**src/rtl/nibble_serial_adder.sv**
```systemverilog
// Multi-cycle adder: one 4-bit carry-lookahead slice, LSB nibble first.
// Optional subtract mode: define NIBBLE_SERIAL_ADDER_SUB_EN.
module nibble_serial_adder #(
   parameter int WIDTH = 32
) (
   input  logic             clk,
   input  logic             rst,
   input  logic             in_valid,
   output logic             in_ready,
   input  logic [WIDTH-1:0] a,
   input  logic [WIDTH-1:0] b,
   input  logic             cin,
`ifdef NIBBLE_SERIAL_ADDER_SUB_EN
   input  logic             sub,
`endif
   output logic             out_valid,
   input  logic             out_ready,
   output logic [WIDTH-1:0] sum,
   output logic             cout,
   output logic             overflow,
   output logic             zero
);

   localparam int NIB = WIDTH / 4;
   localparam int CW  = $clog2(NIB);

   typedef enum logic [1:0] {
      IDLE = 2'd0,
      RUN  = 2'd1,
      DONE = 2'd2
   } state_t;

   state_t           r_state;
   state_t           w_nstate;
   logic [WIDTH-1:0] r_a;
   logic [WIDTH-1:0] r_b;
   logic             r_carry;
   logic [CW-1:0]    r_cnt;
   logic [WIDTH-1:0] r_sum;
   logic             r_cout;
   logic             r_ovf;
   logic             r_zero;

   logic             w_sub;
   logic [WIDTH-1:0] w_bin;
   logic [3:0]       w_an;
   logic [3:0]       w_bn;
   logic [3:0]       w_g;
   logic [3:0]       w_p;
   logic [4:0]       w_c;
   logic [3:0]       w_s;
   logic             w_last;
   logic [WIDTH-1:0] w_fin;

`ifdef NIBBLE_SERIAL_ADDER_SUB_EN
   assign w_sub = sub;
`else
   assign w_sub = 1'b0;
`endif

   assign w_bin = w_sub ? ~b : b;

   assign w_an = r_a[3:0];
   assign w_bn = r_b[3:0];
   assign w_g  = w_an & w_bn;
   assign w_p  = w_an | w_bn;

   assign w_c[0] = r_carry;
   assign w_c[1] = w_g[0] | (w_p[0] & r_carry);
   assign w_c[2] = w_g[1] | (w_p[1] & w_g[0])
                 | (w_p[1] & w_p[0] & r_carry);
   assign w_c[3] = w_g[2] | (w_p[2] & w_g[1])
                 | (w_p[2] & w_p[1] & w_g[0])
                 | (w_p[2] & w_p[1] & w_p[0] & r_carry);
   assign w_c[4] = w_g[3] | (w_p[3] & w_g[2])
                 | (w_p[3] & w_p[2] & w_g[1])
                 | (w_p[3] & w_p[2] & w_p[1] & w_g[0])
                 | (w_p[3] & w_p[2] & w_p[1] & w_p[0] & r_carry);
   assign w_s = w_an ^ w_bn ^ w_c[3:0];

   assign w_last = (r_cnt == CW'(NIB - 1));
   // The vacated top of r_a collects result nibbles, so sum stays stable in RUN
   assign w_fin  = {w_s, r_a[WIDTH-1:4]};

   always_ff @(posedge clk or posedge rst) begin
      if (rst) r_state <= IDLE;
      else     r_state <= w_nstate;
   end

   always_comb begin
      w_nstate  = r_state;
      in_ready  = 1'b0;
      out_valid = 1'b0;
      case (r_state)
         IDLE: begin
            in_ready = 1'b1;
            if (in_valid) w_nstate = RUN;
         end
         RUN: begin
            if (w_last) w_nstate = DONE;
         end
         DONE: begin
            out_valid = 1'b1;
            if (out_ready) w_nstate = IDLE;
         end
         default: w_nstate = IDLE;
      endcase
   end

   always_ff @(posedge clk or posedge rst) begin
      if (rst) begin
         r_a     <= '0;
         r_b     <= '0;
         r_carry <= 1'b0;
         r_cnt   <= '0;
         r_sum   <= '0;
         r_cout  <= 1'b0;
         r_ovf   <= 1'b0;
         r_zero  <= 1'b0;
      end else begin
         case (r_state)
            IDLE: begin
               if (in_valid) begin
                  r_a     <= a;
                  r_b     <= w_bin;
                  r_carry <= w_sub | cin;
                  r_cnt   <= '0;
               end
            end
            RUN: begin
               r_a     <= w_fin;
               r_b     <= {4'b0000, r_b[WIDTH-1:4]};
               r_carry <= w_c[4];
               r_cnt   <= r_cnt + CW'(1);
               if (w_last) begin
                  r_sum  <= w_fin;
                  r_cout <= w_c[4];
                  r_ovf  <= w_c[3] ^ w_c[4];
                  r_zero <= ~|w_fin;
               end
            end
            default: ;
         endcase
      end
   end

   assign sum      = r_sum;
   assign cout     = r_cout;
   assign overflow = r_ovf;
   assign zero     = r_zero;

endmodule

```
**config.mk**
```make
export PLATFORM = ihp-sg13g2
export DESIGN_NAME = nibble_serial_adder
export DESIGN_NICKNAME = d
export VERILOG_FILES = /design/src/rtl/nibble_serial_adder.sv
export SDC_FILE = /design/constraint.sdc
export NUM_CORES = 1
export LEC_CHECK = 0
export ABC_AREA = 1
export BUFFER_PORTS_ARGS = -buffer_cell sg13g2_buf_2
export CORE_ASPECT_RATIO = 0.7
export CORE_UTILIZATION = 30
export CTS_CLUSTER_DIAMETER = 30
export DETAILED_ROUTE_END_ITERATION = 6
export PLACE_DENSITY_LB_ADDON = 0.05
export SLEW_MARGIN = 20
export SYNTH_ARGS = -nofsm -noshare
export SYNTH_HDL_FRONTEND = slang
export SYNTH_SLANG_ARGS = --single-unit
```
**constraint.sdc**
```tcl
create_clock -name clk -period 3.3 [get_ports clk]
set_clock_uncertainty 0.05 [all_clocks]
set_input_delay 0.66 -clock clk [delete_from_list [all_inputs] [get_ports clk]]
set_output_delay 0.66 -clock clk [all_outputs]
set_load 0.05 [all_outputs]
```
==> flow_summary.ini, run 1 <==
[run_status]
status = finished with violations
violations = max-fanout violations

[worst_setup_path]
cp-start-kind = input pin
critPathMaxStageDelay_ps = 280
crit_cells = 8
crit_path_frequent_cell = buf_2
cp_max_fo = 8
cp_slowest_cell = o21ai_1
worst_setup_path_end_kind = flip-flop
cp-endpoint = r_a[9]
crit_type = in -> reg
rr_worst_depth = 8
cp-startpoint = in_valid
worstPathRequired_ps = 3420
timing.reg2reg.setup_slack_ps = 1730
r2r_end = sum[5]
path_buf_inv = 5
r2r_start = r_state[0]
cpLargestDelayFamily = buffers and inverters
crit_chain = buf_2 > o21ai_1 > buf_2 > buf_2 > buf_1 > buf_1 > a21oi_1 > a22oi_1
worstPathArrival_ps = 1850

[timing]
setup_viol = 0
hold_violations = 0
rsz0062_at_grt = no
worstMarginPinSlew_ps = 339
drv_slew = 0
period_needed_ps = 1730
fin_crit_sh_pct = 52.4
holdWs_ps = 235
max_freq_mhz = 578
fanout_violations = 1
fin_ws_ps = 1570
final.setup.tns_ps = 0
slew_headroom_pct = 86.5

[cells_and_area]
antenna_cells = 0
drive_gt1_share_pct = 18.8
nNetsFinal = 781
final_core_util_pct = 37.4
area_growth_syn_to_layout_pct = 20.7
nFillCells = 1896

[global_route]
grt.overflow.total = 0
grt_max_degree = 17
grt_pass1_vias = 4645
grt_use_total_pct = 6.57
antenna_found_initial = 0
grt_pass1_wl_um = 31800

[route]
viasPerCell = 5.76
routed_wl_um = 20300
wl_metal4_um = 108
vias = 4133
dr.pass1.iters = 4
metal3WireLength_um = 9980
drc = 0
initialDrtViolationCount = 169
drtAntennaViolNets = 0
metal2_length_um = 10300
wire_per_inst_um = 28.4

[clock_network]
htreeDepth = 4
root_buffer = buf_8
clock_sinks = 105
cts_setup_buffers = 0
cts_hold_buf = 0
cts_buffers = 17
clock_path_buffers = 2
cts_resized = 0
clock_latency_ps = 310
cts_tree = built
clkTransAtPathRegs_ps = 30

[floorplanning]
ios = 106
initial_core_util_pct = 30.9
rows = 37
taps = 0
dieWidth_um = 241
die_y_um = 179
core_area_mm2 = 0.0287
die-area_mm2 = 0.0431

[placement]
dp_hpwl_um = 16400
place_worst_setup_slack_ps = 1260
place_congestion = 0.481
port_buffers = 105

[logic_synthesis]
syn_inst = 558
synthesis.area_mm2 = 0.00889
synthDistinctLibCells = 20
syn_nets = 627
yosysTopAreaCell = dfrbpq_1
synth_top_area_share_pct = 57.9
syn_avg_cell_area_um2 = 15.9
synth_seq_cells = 105
synthTopCellsByCount = nand2_1 (123), dfrbpq_1 (105), inv_1 (79), a21oi_1 (64), a22oi_1 (57)
seq_area_frac_synth_pct = 57.9
synthTopCellsByArea = dfrbpq_1 (58%), nand2_1 (10%), a22oi_1 (7.0%)
synthFlopType = dfrbpq_1
ys_warn_count = 1
synth_most_common_cell = nand2_1

[job]
cap_violations = 0

[hold_path]
min_path_type = reg -> reg

[power]
leakage_nw = 1180
p_total_w = 0.00577
ir_drop_v = 0.00728
p_per_area_mw_per_mm2 = 538
-- metrics by stage --
step                      cell area [um^2]  cells
after floorplan                       8890    558
after global placement                9950    693
after detailed placement              9950    693
after CTS                            10700    717
after global routing                 10700    717
final                                10700    717
-- where the power goes --
group | switching, W | internal (W)
clock network | 0.000376 | 0.000733
registers | 0.000213 | 0.00258
logic | 0.00127 | 0.000594
-- metal layers --
| metal | share of wire, % | GRT usage [%] |
|---|---|---|
| Metal3 | 49 | 11.4 |
| Metal4 | 0.53 | 0 |
| Metal2 | 50 | 15.2 |
| Metal5 | 0 | 0 |
-- cells by family after synthesis --
logic type / after synthesis / synth area share (%)
and+or+nand+nor: 169 / 14.5
AOI/OAI and AO/OA: 164 / 17.9
DFF: 105 / 57.9
xor gates and xnor gates: 3 / 0.490
buffers and inverters: 117 / 9.31
-- worst min-delay path, cell delays in order (launching register included) --
cell and delay, ps:
dfrbpq_1 170, nand2_1 40, o21ai_1 40
-- layout by cell type (no fill, tap or decap) --
cell,n
a21oi_1,64
nand2b_1,2
inv_1,86
buf_16,16
nand2_2,4
xnor2_1,1
a22oi_1,57
nor2_2,3
buf_8,1
o21ai_1,43
inv_4,1
nor3_1,2
xor2_1,2
nor2_1,20
buf_2,107
buf_1,62
nand2_1,123
nand3_1,15
inv_2,3
dfrbpq_1,105
-- state kept, by name (all words and copies together) (netlist names) --
| register | cells |
|---|---|
| cout | 1 |
| r_a | 32 |
| r_cnt | 3 |
| r_state | 2 |
| overflow | 1 |
| zero | 1 |
| sum | 32 |
| r_carry | 1 |
| r_b | 32 |
-- cell type report --
type                            instances  area [um^2]  share of cell area, %
Sequential cell                       105         5140                   47.9
Multi-Input combinational cell        336         2920                   27.2
Timing Repair Buffer                  169         1420                   13.2
Clock buffer                           17          749                   6.98
Inverter                               83          463                   4.31
Clock inverter                          7         38.1                  0.355
-- worst min path at each step --
stage	endpoint	start	depth (start not counted)	slack, ps
3_3_place_gp	sum[0]	sum[0]	2	230
2_1_floorplan	r_b[28]	r_b[28]	2	220
3_5_place_dp	sum[1]	sum[1]	2	230
4_1_cts	sum[1]	sum[1]	2	240
6_report	sum[1]	sum[1]	2	230
5_1_grt	r_b[12]	r_b[16]	2	210
Note: power is estimated with default switching activity, not from simulation.
==> run 2, diff against run 1 <==
==> constraint.sdc (replaced) <==
create_clock -name clk -period 1.6 [get_ports clk]
set_clock_uncertainty 0.05 [all_clocks]
set_input_delay 0.32 -clock clk [delete_from_list [all_inputs] [get_ports clk]]
set_output_delay 0.32 -clock clk [all_outputs]
set_load 0.05 [all_outputs]
==> flow_summary.ini, run 2 (same netlist as run 1, synthesis figures left out) <==
[floorplanning]
rows = 37
taps = 0
die-area_mm2 = 0.0431
die_y_um = 179
core_area_mm2 = 0.0287
initial_core_util_pct = 30.9
dieWidth_um = 241
ios = 106

[power]
p_int_w = 0.00810
leakage_nw = 1170
p_switching_w = 0.00387
ir_drop_v = 0.0251
p_per_area_mw_per_mm2 = 1100
p_clk_share_pct = 19.2
p_total_w = 0.0120
p_comb_share_pct = 32.6
seqPwrFrac_pct = 48.2
switching_share_pct = 32.3

[route]
initialDrtViolationCount = 135
routed_wl_um = 20500
viasPerCell = 5.73
drc = 0
vias = 4198
metal3WireLength_um = 10200
metal2_length_um = 10200
wire_per_inst_um = 28.0
dr.pass1.iters = 4
drtAntennaViolNets = 0
wl_metal4_um = 44

[timing]
fanout_violations = 1
worstMarginPinSlew_ps = 250
hold_violations = 0
max_freq_mhz = 785
fin_crit_sh_pct = 79.6
final.setup.tns_ps = 0
setup_viol = 0
drv_slew = 0
slew_headroom_pct = 90.0
rsz0062_at_grt = no
period_needed_ps = 1270

[clock_network]
cts_setup_buffers = 0
cts_hold_buf = 0
cts_buffers = 17
htreeDepth = 4
root_buffer = buf_8
cts_resized = 0
clock_path_buffers = 2
clock_latency_ps = 300
clock_sinks = 105
clkTransAtPathRegs_ps = 30
cts_tree = built

[global_route]
grt.overflow.total = 0
grt_pass1_wl_um = 31100
grt_pass1_vias = 4692
antenna_found_initial = 0
grt_max_degree = 17
grt_use_total_pct = 6.41

[placement]
dp_hpwl_um = 16500
place_congestion = 0.490
port_buffers = 105

[cells_and_area]
layout_common_cells = nand2_1 (123), buf_2 (117), dfrbpq_1 (105), inv_1 (85), buf_1 (66)
drive_gt1_share_pct = 20.1
final_common_cell = nand2_1
antenna_cells = 0
final_core_util_pct = 37.8
nFillCells = 1874
nNetsFinal = 796
area_growth_syn_to_layout_pct = 22.3

[hold_path]
worstHoldStart = b[29]
min_path_type = in -> reg
min_path_cells = 3

[worst_setup_path]
worstPathArrival_ps = 900
crit_chain = inv_1 > nor2_1 > buf_2
critPathMaxStageDelay_ps = 210
r2r_start = r_state[0]
worstPathRequired_ps = 1230
cp-start-kind = flip-flop
cp_slowest_cell = dfrbpq_1
crit_type = reg -> out
worst_setup_path_end_kind = output pin
cp_max_fo = 3
cp-startpoint = r_state[1]
rr_worst_depth = 6

[run_status]
violations = max-fanout violations
status = finished with violations

[job]
cap_violations = 0
run 2: layout make-up:
type                    instances  area (um^2)  area share (%)
flip-flops and latches        105         5140            47.3
repair buffers                184         1550            14.3
inverters                      83          464            4.27
clock buffers                  17          749            6.89
multi-input cells             336         2920            26.9
clock inverters                 7         38.1           0.350
run 2: power by group through the flow:
stage	Combinational, W	Sequential [W]	Clock (W)
2_1_floorplan	0.00224	0.00626	0
3_3_place_gp	0.00391	0.00581	0
3_5_place_dp	0.00392	0.00583	0
4_1_cts	0.00395	0.00580	0.00235
5_1_grt	0.00439	0.00589	0.00243
6_report	0.00391	0.00578	0.00229
run 2: through the flow:
| step | hold WS, ps | std cells | setup WS (ps) | cell area [um^2] |
|---|---|---|---|---|
| detailed placement | 230 | 708 | 270 | 10100 |
| global route | 128 | 732 | 188 | 10900 |
| global placement | 229 | 708 | 316 | 10100 |
| floorplan | 218 | 558 | 103 | 8890 |
| finish | 147 | 732 | 326 | 10900 |
| CTS | 130 | 732 | 280 | 10900 |
run 2: layer usage:
metal | vias to the layer above | global-route usage [%] | part of all wire [%]
Metal2 | 1914 | 14.1 | 50
Metal4 | 0 | 0 | 0.21
Metal5 | - | 0 | 0
Metal1 | 2263 | - | -
Metal3 | 21 | 11.8 | 50
run 2: critical path, delay by kind of cell (launching register included):
family | cells | cell delay [ps]
and+or+nand+nor | 1 | 150
DFF | 1 | 210
buffers and inverters | 2 | 250
run 2: worst paths after layout:
check,end,slack [ps]
max,out_valid,330
min,r_b[29],150
max reg2reg,sum[0],330
min reg2reg,sum[21],240
max in group asynchronous,sum[16],760
min in group asynchronous,r_a[28],260
